**config.mk**
```make
export PLATFORM = ihp-sg13g2
export DESIGN_NAME = seq_bw_multiplier
export DESIGN_NICKNAME = d
export VERILOG_FILES = /design/src/rtl/seq_bw_multiplier.sv
export SDC_FILE = /design/constraint.sdc
export NUM_CORES = 1
export LEC_CHECK = 0
export ABC_AREA = 1
export BUFFER_PORTS_ARGS = -buffer_cell sg13g2_buf_2
export CORE_MARGIN = 30
export CORE_UTILIZATION = 40
export DETAILED_ROUTE_END_ITERATION = 6
export SETUP_SLACK_MARGIN = 0.1
export SYNTH_ARGS = -nofsm -noshare
export SYNTH_HDL_FRONTEND = slang
export SYNTH_SLANG_ARGS = --single-unit
```
**constraint.sdc**
```tcl
create_clock -name clk -period 5.45 [get_ports clk]
set_clock_uncertainty 0.1 [all_clocks]
set_input_delay 0.2725 -clock clk [delete_from_list [all_inputs] [get_ports clk]]
set_output_delay 0.2725 -clock clk [all_outputs]
set_load 0.03 [all_outputs]
```
**src/rtl/seq_bw_multiplier.sv**
```systemverilog
// Sequential WIDTH x WIDTH multiplier, signed (Baugh-Wooley) or unsigned, one partial product per cycle.
// Latency: WIDTH cycles from the accept edge to out_valid. Initiation interval is at least WIDTH+1 cycles.
// Backpressure: p and out_valid hold in DONE until out_ready. in_ready is high only in IDLE.
module seq_bw_multiplier #(
   parameter int WIDTH = 4
) (
   input  logic                 clk,
   input  logic                 rst,
   input  logic                 in_valid,
   output logic                 in_ready,
   input  logic [WIDTH-1:0]     a,
   input  logic [WIDTH-1:0]     b,
   input  logic                 signed_mode,
   output logic                 out_valid,
   input  logic                 out_ready,
   output logic [2*WIDTH-1:0]   p,
   output logic                 busy
);

   localparam int PW = 2 * WIDTH;
   localparam int CW = (WIDTH > 1) ? $clog2(WIDTH) : 1;
   localparam logic [PW-1:0]    CORR     = (PW'(1) << WIDTH) | (PW'(1) << (PW - 1));
   localparam logic [CW-1:0]    LAST_K   = CW'(WIDTH - 1);
   localparam logic [WIDTH-1:0] MSB_ONLY = {1'b1, {(WIDTH-1){1'b0}}};

   typedef enum logic [1:0] {
      IDLE,
      CALC,
      DONE
   } state_t;

   state_t            state;
   state_t            state_nxt;
   logic [WIDTH-1:0]  a_q;
   logic [WIDTH-1:0]  b_q;
   logic              sm_q;
   logic [CW-1:0]     cnt;
   logic [PW-1:0]     acc;

   logic              last_k;
   logic              bit_k;
   logic [WIDTH-1:0]  row;
   logic [PW-1:0]     row_sh;
   logic [PW-1:0]     acc_sum;

   // In signed mode, bits with exactly one operand MSB are inverted; the constant fixes up the sum.
   always_comb begin
      last_k = (cnt == LAST_K);
      bit_k  = b_q[cnt];
      row    = a_q & {WIDTH{bit_k}};
      if (sm_q) begin
         row = row ^ (last_k ? ~MSB_ONLY : MSB_ONLY);
      end
      row_sh  = {{WIDTH{1'b0}}, row} << cnt;
      acc_sum = acc + row_sh + ((sm_q && last_k) ? CORR : '0);
   end

   always_comb begin
      state_nxt = state;
      in_ready  = 1'b0;
      out_valid = 1'b0;
      busy      = 1'b1;
      case (state)
         IDLE: begin
            in_ready = 1'b1;
            busy     = 1'b0;
            if (in_valid) begin
               state_nxt = CALC;
            end
         end
         CALC: begin
            if (last_k) begin
               state_nxt = DONE;
            end
         end
         DONE: begin
            out_valid = 1'b1;
            if (out_ready) begin
               state_nxt = IDLE;
            end
         end
         default: begin
            state_nxt = IDLE;
            in_ready  = 1'b1;
            busy      = 1'b0;
         end
      endcase
   end

   always_ff @(posedge clk or posedge rst) begin
      if (rst) begin
         state <= IDLE;
      end else begin
         state <= state_nxt;
      end
   end

   always_ff @(posedge clk or posedge rst) begin
      if (rst) begin
         a_q  <= '0;
         b_q  <= '0;
         sm_q <= 1'b0;
         cnt  <= '0;
         acc  <= '0;
         p    <= '0;
      end else begin
         case (state)
            IDLE: begin
               if (in_valid) begin
                  a_q  <= a;
                  b_q  <= b;
                  sm_q <= signed_mode;
                  cnt  <= '0;
                  acc  <= '0;
               end
            end
            CALC: begin
               acc <= acc_sum;
               if (last_k) begin
                  p <= acc_sum;
               end else begin
                  cnt <= cnt + CW'(1);
               end
            end
            default: begin
            end
         endcase
      end
   end

endmodule

```
==> impl_results.md, run 1 <==
* Post-Syn Area at 3028 um2
* First-pass GRT wire length at 8625 um
* Crit Path Category: register to register
* Tot Pwr at around 1.1 mW
* Row cnt at 22
* Finished Cell Area at about 3400 um2
* Maxcap violations at 0
* CP Launch Type: register
* FILL cells at 454
* Initial Utilization at 42.15%
* Layout cell share with drive strength beyond 1 at approximately 20%
* # Post-CTS Setup Buffers at 0
* Total global-route track usage at approximately 3.7%
* Tcrit/Tclk final at 38.93%
* ANT cells at 0
* Worst Setup End Kind: register
* Area grow syn2layout at 11.44%
* Total iterations of the first detailed-routing run at 4
* Endpoints failing setup at 0
* Setup TNS at 0 ns
* VDD IR max at 0.002493 V
* Grt ovf at 0
* Max Slew Vio Count at 0
* RSZ-0062 raised after global routing: false
* RD Place Congestion at roughly 0.49
* Critical path arrival at 2.13 ns
* Clock Latency Late Sink at 0.22 ns
* Clk sinks at 29
* Sequential element share of the synthesized area at 46.91%
* CTS root buf: buf_4
* Metal2 WL at between 2000 and 3000 um
* Reg clk slew, reported paths at around 0.04 ns
* Hold_buf cts at 0
* Die Y at around 150 um
* Largest net degree at the start of global routing at 9
* P per Cell Area at 313.3 nW/um2
* Cts bufs inserted at 9
* Lkg Pwr at around 250 nW
* Minimum clock period at 2.122 ns
* Post-Syn Nets at between 200 and 250
* Top cell type's share of synthesized area at 46.91%
* CTS tree: built
* Yosys top cell by area: dfrbpq_1
* Tap Count at 0
* Post-synthesis simple-gate area fraction at between 20 and 30%
* Fmax at 471.3 MHz
* Relative slew slack at 82.84%
* Wire length on Metal4 at about 68 um
* Core region area at 7185 um2
* Synth Instances at 200
* Post-synthesis cell type count at 21
* Worst Hold Class: input pin to register
* Clock buffer depth at 2
* 1st-iter DRT viols at 64
* Vias in the first global route at 1394
* Yosys warns at 1
* Compound-Gate Fraction of Synth Area at 7.969%
* Detailed placement HPWL at 4186 um
* WL/cell at approximately 22 um
* Initial antenna violation count at 0
* DR WL Metal3 at around 2300 um
* Outcome: completed
* # H-tree levels at 3
* Wirelength, routed at about 5200 um
* I/O Pins at 24
* Actual slew at the worst max-slew pin at about 0.43 ns
* Commonest non-fill, non-tap cell in the layout: nand2_1
* Area after DPL at about 3200 um2
* Max-fanout violation count at 0
* Seq cells post-synth at 29
* I/O Buffers at 23
* DR vias/cell at 5.519
* Die Width at 147.0 um
* Most frequent cells in the layout: 38 x nand2_1, 29 x dfrbpq_1, 24 x nand3_1
* Final hold violations at 0
* Post-route antenna net violation count at 0
* Crit-path max FO at 8
* Xor/xnor cell area share of the yosys netlist at between 6 and 7%
* Main combinational cell family by area after synthesis: simple AND/OR/NAND/NOR gates
* Multiplexer share of the synthesized area at 4.793%
* Uppermost layer routed: Metal4
* Die area at 21610 um2
* Ranking of synthesized cells by area: dfrbpq_1 47%, nand2_1 9.1%, nand3_1 7.2%
* Via Count at about 1300
* WP data required at 5.45 ns
* Nets at 251
* # resized after CTS at 0
* DR DRC count at 0
* Syn Area/Cell at between 15 and 20 um2
critical path: stages (launching register included):
cell and delay (ns):
dfrbpq_1 0.20, buf_1 0.18, nand2_2 0.15, nor2b_2 0.08, nor2_2 0.05, nand2_2 0.08
nand3b_1 0.14, nand3_1 0.08, nand3_1 0.16, nand2_2 0.07, xnor2_1 0.11, nor2_1 0.06
a21oi_2 0.08, nand2_2 0.07, nand3_1 0.07, nand2_2 0.07, nand2_2 0.04, nand2_1 0.07
nand2_2 0.04, nand3_1 0.08, nand2_1 0.04
worst paths after layout:
path	startpoint	end	slack, ns	cells past startpoint
min in group asynchronous	rst	a_q[3]	0.31	2
worst max register to register	cnt[0]	p[7]	3.33	20
worst max-delay path	cnt[0]	p[7]	3.33	20
worst min-delay path	out_ready	state[1]	0.09	2
worst min register to register	p[0]	p[0]	0.19	2
max in group asynchronous	rst	p[1]	4.39	4
synthesized netlist by cell type, drive strengths merged:
cell     n
a21oi    8
dfrbpq  29
nand2   48
mux2     8
o21ai   18
nor2b    5
nand3   24
buf      4
nand2b   5
nand3b   2
xnor2   11
xor2     2
inv     20
nor2    16
registers in the layout, summed over array words and instances, names as in the netlist:
register,count
acc,8
p,8
a_q,4
b_q,4
cnt,2
state,2
sm_q,1
through the flow:
step / worst slack [ns] / hold WS (ns) / utilization, % / std cells
after floorplan: 3.729 / 0.1679 / - / 200
after global placement: 3.410 / 0.1775 / 44.92 / 227
after detailed placement: 3.346 / 0.1800 / 44.92 / 227
after CTS: 3.327 / 0.06915 / 46.97 / 239
after global routing: 3.076 / 0.06922 / 46.97 / 239
final: 3.328 / 0.08555 / 46.97 / 239
final cells by class:
| type | count | area, um2 | area share [%] |
|---|---|---|---|
| clock buffer | 9 | 130.6 | 3.871 |
| clock inverter | 3 | 16.33 | 0.4839 |
| inverter | 20 | 116.1 | 3.441 |
| multi-input combinational | 147 | 1424 | 42.20 |
| sequential | 29 | 1421 | 42.10 |
| timing repair buffer | 31 | 266.7 | 7.903 |
per-layer routing:
| layer | up-vias | global-route usage (%) |
|---|---|---|
| Metal1 | 751 | - |
| Metal2 | 550 | 9.136 |
| Metal3 | 18 | 5.841 |
| Metal4 | 0 | 0 |
| Metal5 | - | 0 |
power breakdown:
part / total (mW) / internal (mW) / switching (mW)
clock: 0.114 / 0.0618 / 0.0520
sequential: 0.459 / 0.422 / 0.0372
combinational: 0.484 / 0.190 / 0.294
total: 1.06 / 0.674 / 0.383
logic make-up (layout without fill, tap and decap cells):
family / Yosys count / after routing
AND/OR/NAND/NOR: 100 / 100
flip-flops: 29 / 29
AO/OA/AOI/OAI: 26 / 26
buffers and inverters: 24 / 63
XOR/XNOR: 13 / 13
multiplexers: 8 / 8
Power figures use the tool's default switching activity.
==> inputs of run 2 (changes only) <==
clock period = 2 ns   (was 5.45 ns; I/O delays follow)
==> run 2 against run 1 <==
  * Utilization up 3.9 points
  * Register-to-register slack got worse by 3.2 ns
  * Sequential power grew to 2.7 times the previous value
  * Global-route usage about the same
  * Clock-buffer cell count unchanged
  * Critical endpoint unchanged
  * Largest cell class unchanged
  * Highest routed layer unchanged
==> impl_results.md, run 2 (synthesis gave the netlist of run 1 again) <==
* Outcome: completed
* # H-tree levels at 3 (unchanged)
* RD Place Congestion at 0.4983 (+0.97%)
* Fmax at 522.3 MHz (+11%)
* Reg clk slew, reported paths at 0.04 ns (about the same)
* CTS tree: built
* Setup slack at placement at 0.04188 ns (-3.304 ns)
* Cts bufs inserted at 9 (unchanged)
* Worst Hold Class: input pin to register
* Detailed placement HPWL at 4118 um (-1.6%)
* Crit Path Category: register to register
* Crit-path max cell delay at 0.22 ns (+0.02 ns)
* Fin worst setup slack at 0.08542 ns (-3.243 ns)
* DR vias/cell at 5.425 (-1.7%)
* Die Width at 147.0 um (unchanged)
* CP Launch Type: register
* Nets at 271 (+8.0%)
* Initial antenna violation count at 0 (unchanged)
* Tap Count at 0 (unchanged)
* Via Count at 1405 (+6.5%)
* I/O Buffers at 23 (unchanged)
* Tcrit/Tclk final at 95.73% (+57 points)
* Worst hold slack at 0.04615 ns (-0.03940 ns)
* VDD IR max at 0.01079 V (+330%)
* Core region area at 7185 um2 (unchanged)
* Largest net degree at the start of global routing at 9 (unchanged)
* Total iterations of the first detailed-routing run at 4 (unchanged)
* Grt ovf at 0 (unchanged)
* Final hold violations at 0 (unchanged)
* Flop2flop setup slack at 0.09 ns (-3.24 ns)
* Hold depth at 3 (+1)
* Initial Utilization at 42.15% (unchanged)
* Max Slew Vio Count at 0 (unchanged)
* Maxcap violations at 0 (unchanged)
* Register area at 1424 um2 (+0.25%)
* Clk sinks at 29 (unchanged)
* Total global-route track usage at 3.618% (-0.037 points)
* Endpoints failing setup at 0 (unchanged)
* DR DRC count at 0 (unchanged)
* Crit path buffers/inverters at 0 (-1)
* Top flop regs: acc: 8 flops, p: 8 flops
* RSZ-0062 raised after global routing: true
* FF-to-FF Start: cnt[1]
* Minimum clock period at 1.915 ns (-0.2074 ns)
* Tot Pwr at 2.966 mW (+180%)
* Die area at 21610 um2 (unchanged)
* Most used cell, CP: nand2_2
* Actual slew at the worst max-slew pin at 0.4240 ns (-0.006267 ns)
* Metal2 WL at 3033 um (+4.9%)
* Crit path cell chain: nand2_2, nor2b_2, nor2_2, nand2_2, nand3b_1, nand3_1, nand3_1, nand2_2, xnor2_1, nor2_2, a21oi_2, nand2_2, nand3_1, nand2_2, nand2_2, nand2_2, nand2_2, nand3_1, nand2_1
* Relative slew slack at 83.09% (+0.25 points)
* Row cnt at 22 (unchanged)
* CP delay by family, top: simple AND/OR/NAND/NOR gates
* Most frequent cells in the layout: 34 x nand2_1, 27 x dfrbpq_1, 24 x nand3_1
* Multi-input logic area at 1450 um2 (+1.8%)
* Area grow syn2layout at 20.73%
* Post-Place Cells at 232 (+2.2%)
* Non-Filler Instances at 259 (+8.4%)
* Max-fanout violation count at 0 (unchanged)
* WL/cell at 20.65 um (-5.8%)
* 1st-iter DRT viols at 93 (+45%)
* Vias in the first global route at 1460 (+4.7%)
* ANT cells at 0 (unchanged)
* Layout cell share with drive strength beyond 1 at 22.78% (+2.3 points)
* Wire length on Metal4 at 77 um (+13%)
* I/O Pins at 24 (unchanged)
* Worst Setup End Kind: register
* R2R cell count at 19 (-5.0%)
* Area after DPL at 3264 um2 (+1.1%)
* Hold worst-path end: sm_q
* Crit-path max FO at 8 (unchanged)
* Critical path's slowest cell: dfrbpq_2
* Die Y at 147.0 um (unchanged)
* Wirelength, routed at 5348 um (+2.1%)
* Clock buffer depth at 2 (unchanged)
* WP data required at 2.01 ns (-3.44 ns)
* Critical path arrival at 1.92 ns (-0.21 ns)
* First-pass GRT wire length at 8611 um (-0.16%)
* Reg-to-reg endpoint: p[7]
* Lkg Pwr at 241.5 nW (-3.6%)
* P per Cell Area at 811.3 nW/um2 (+160%)
* CTS root buf: buf_4
* Clock Latency Late Sink at 0.22 ns (about the same)
* Hold wc startpoint: in_valid
* FILL cells at 421 (-7.3%)
* Commonest non-fill, non-tap cell in the layout: nand2_1
* Post-route antenna net violation count at 0 (unchanged)
* DR WL Metal3 at 2237 um (-1.8%)
* Finished Cell Area at 3656 um2 (+8.3%)
-- run 2: how the worst max path moves through the flow --
| stage | from | end | slack, ns | depth (start not counted) |
|---|---|---|---|---|
| finish | cnt[1] | p[7] | 0.09 | 19 |
| global placement | cnt[0] | p[7] | 0.06 | 19 |
| detailed placement | cnt[0] | p[7] | 0.04 | 19 |
| CTS | cnt[1] | p[7] | 0.10 | 19 |
| global route | cnt[0] | p[7] | -0.06 | 18 |
| floorplan | cnt[0] | acc[7] | 0.28 | 20 |
-- run 2: final cells by class --
type                            instances  area share (%)
Timing Repair Buffer                   51           14.19
Inverter                               20           3.176
Clock inverter                          3          0.4466
Sequential cell                        29           38.96
Clock buffer                            9           3.573
Multi-Input combinational cell        147           39.65
-- run 2: layer usage --
| layer | global-route usage [%] | up-vias | share of wire [%] |
|---|---|---|---|
| Metal4 | 0 | 0 | 1.4 |
| Metal3 | 5.582 | 17 | 42 |
| Metal2 | 9.303 | 598 | 57 |
| Metal5 | 0 | - | 0 |
| Metal1 | - | 790 | - |
-- run 2: power breakdown --
part / internal, mW / switching (mW) / total [mW]
clock: 0.168 / 0.140 / 0.309
combinational: 0.577 / 0.820 / 1.40
sequential: 1.15 / 0.107 / 1.26
total: 1.90 / 1.07 / 2.97
-- run 2: worst min-delay path, stage by stage --
cell and delay [ns]:
buf_2 0.06, nand3_1 0.10, a21oi_1 0.08
-- run 2: timing repair --
action,in CTS,in global routing
setup buffers,2,3
gates resized for setup,1,10
hold buffers,10,0
endpoints found under the hold margin,10,0
pin swaps,0,5
setup endpoints to repair,4,7
-- run 2: through the flow --
step / setup TNS, ns / utilization (%)
finish: 0 / 50.88
global route: -0.1997 / 50.88
CTS: 0 / 49.97
detailed placement: 0 / 45.43
global placement: 0 / 45.43
floorplan: 0 / -
==> inputs of run 3 (changes only) <==
BUFFER_PORTS_ARGS = unset   (was -buffer_cell sg13g2_buf_2)
DONT_BUFFER_PORTS = 1   (was unset)
==> run 3 against run 2 <==
  * Utilization down 2.9 points
  * Non-clock buffer count down 21
  * Setup slack better by 0.065 ns
  * Critical path type unchanged
  * Critical endpoint is now acc[6]
==> impl_results.md, run 3 (synthesis gave the netlist of run 1 again) <==
* DR vias/cell at 5.660 (+4.3%)
* CP Launch Type: register
* Layout cell share with drive strength beyond 1 at 15.13% (-7.7 points)
* Commonest non-fill, non-tap cell in the layout: nand2_1
* Clock Latency Late Sink at 0.22 ns (about the same)
* Die Y at 147.0 um (unchanged)
* Cts bufs inserted at 9 (unchanged)
* Grt ovf at 0 (unchanged)
* Max-fanout violation count at 0 (unchanged)
* 1st-iter DRT viols at 60 (-35%)
* Crit-path max FO at 8 (unchanged)
* Hold worst-path end: sm_q
* ANT cells at 0 (unchanged)
* Worst Setup SP: cnt[0]
* Tap Count at 0 (unchanged)
* Hold depth at 2 (-1)
* Relative slew slack at 82.69% (-0.40 points)
* Finished Cell Area at 3446 um2 (-5.8%)
* Minimum clock period at 1.850 ns (-0.06492 ns)
* Crit Path Category: register to register
* # H-tree levels at 3 (unchanged)
* Clk sinks at 29 (unchanged)
* Endpoints failing setup at 0 (unchanged)
* Final hold violations at 0 (unchanged)
* Total iterations of the first detailed-routing run at 4 (unchanged)
* I/O Pins at 24 (unchanged)
* Area grow syn2layout at 13.78%
* Fmax at 540.6 MHz (+3.5%)
* Initial Utilization at 42.15% (unchanged)
* Worst Hold Class: input pin to register
* Tcrit/Tclk final at 92.48% (-3.2 points)
* Largest net degree at the start of global routing at 9 (unchanged)
* DR DRC count at 0 (unchanged)
* Most frequent cells in the layout: 35 x nand2_1, 27 x dfrbpq_1, 24 x nand3_1
* First-pass GRT wire length at 8431 um (-2.1%)
* R2R cell count at 17 (-2)
* Clock buffer depth at 2 (unchanged)
* RD Place Congestion at 0.4883 (-2.0%)
* FF-to-FF Start: cnt[0]
* Wirelength, routed at 5341 um (-0.13%)
* Outcome: completed
* WL/cell at 22.44 um (+8.7%)
* Hold wc startpoint: in_valid
* Row cnt at 22 (unchanged)
* Flop2flop setup slack at 0.15 ns (+0.06 ns)
* Via Count at 1347 (-4.1%)
* Core region area at 7185 um2 (unchanged)
* Setup TNS at 0 ns (unchanged)
* Nets at 250 (-7.7%)
* CTS tree: built
* Reg clk slew, reported paths at 0.04 ns (about the same)
* Maxcap violations at 0 (unchanged)
* Worst Setup End Kind: register
* WP data required at 1.98 ns (-0.03 ns)
* Max Slew Vio Count at 0 (unchanged)
* Die Width at 147.0 um (unchanged)
* Die area at 21610 um2 (unchanged)
* Initial antenna violation count at 0 (unchanged)
* RSZ-0062 raised after global routing: true
* Vias in the first global route at 1343 (-8.0%)
* FILL cells at 427 (+1.4%)
* Area after DPL at 3041 um2 (-6.8%)
* Critical path arrival at 1.83 ns (-0.09 ns)
* Top flop regs: acc: 8 flops, p: 8 flops
* Reg-to-reg endpoint: acc[6]
* Detailed placement HPWL at 4014 um (-2.5%)
* Actual slew at the worst max-slew pin at 0.4341 ns (+0.01002 ns)
* CTS root buf: buf_4
* I/O Buffers at 0 (-100%)
* Post-route antenna net violation count at 0 (unchanged)
* Total global-route track usage at 3.604% (-0.014 points)
[run 3: cell count changes in the layout (fill, tap and decap cells not counted)]
cell	before	now
nand2_1	34	35
buf_8	1	0
buf_1	17	18
buf_2	23	2
nand2_2	14	13
[run 3: critical path, cell delays in order, from the launching register on]
cell and delay (ns):
dfrbpq_2 0.22, buf_1 0.09, nand2b_1 0.05, nand2_1 0.05, nand2_2 0.11, nand2_1 0.07
nand2_1 0.05, nand3_1 0.06, nand3_1 0.15, nand2_2 0.07, xnor2_1 0.12, nor2_2 0.05
a21oi_2 0.08, nand2_2 0.07, nand3_1 0.06, nand2_2 0.07, xnor2_1 0.12, o21ai_1 0.12
[run 3: worst max path at each step]
stage	endpoint	cells after the start
floorplan	acc[7]	20
global placement	p[7]	19
detailed placement	p[7]	19
CTS	p[7]	19
global route	acc[6]	16
finish	acc[6]	17
[run 3: what timing repair did]
| action | in CTS | in global routing |
|---|---|---|
| gates resized for setup | 2 | 7 |
| cloned | 0 | 0 |
| setup buffers | 2 | 7 |
| hold buffers | 10 | 0 |
| hold endpoints to repair | 10 | 0 |
| endpoints found under the setup margin | 4 | 8 |
| pin swaps | 0 | 7 |
[run 3: metrics by stage]
stage	util, %	cells	hold slack, ns	setup slack [ns]
CTS	46.89	231	0.009453	0.1094
detailed placement	42.32	207	0.08364	0.04515
floorplan	-	200	0.08149	0.2795
global route	47.95	238	0.03311	-0.07197
global placement	42.32	207	0.08361	0.06188
finish	47.95	238	0.02901	0.1503
[run 3: area by class of cell]
| cell class | count | area (um2) | area share (%) |
|---|---|---|---|
| Multi-Input combinational cell | 147 | 1446 | 41.97 |
| Clock buffer | 9 | 130.6 | 3.791 |
| Clock inverter | 3 | 16.33 | 0.4739 |
| Sequential cell | 29 | 1424 | 41.34 |
| Inverter | 20 | 116.1 | 3.370 |
| Timing Repair Buffer | 30 | 312.1 | 9.057 |
[run 3: per-layer routing]
layer | routed length, um | part of all wire (%) | GRT usage, %
Metal3 | 2280 | 43 | 5.776
Metal2 | 2959 | 55 | 8.991
Metal5 | 0 | 0 | 0
Metal4 | 100 | 1.9 | 0
Power of run 3 is left out: the tool's default activity adds up to more than one toggle a clock period on the data nets, which glitch-free logic cannot reach.
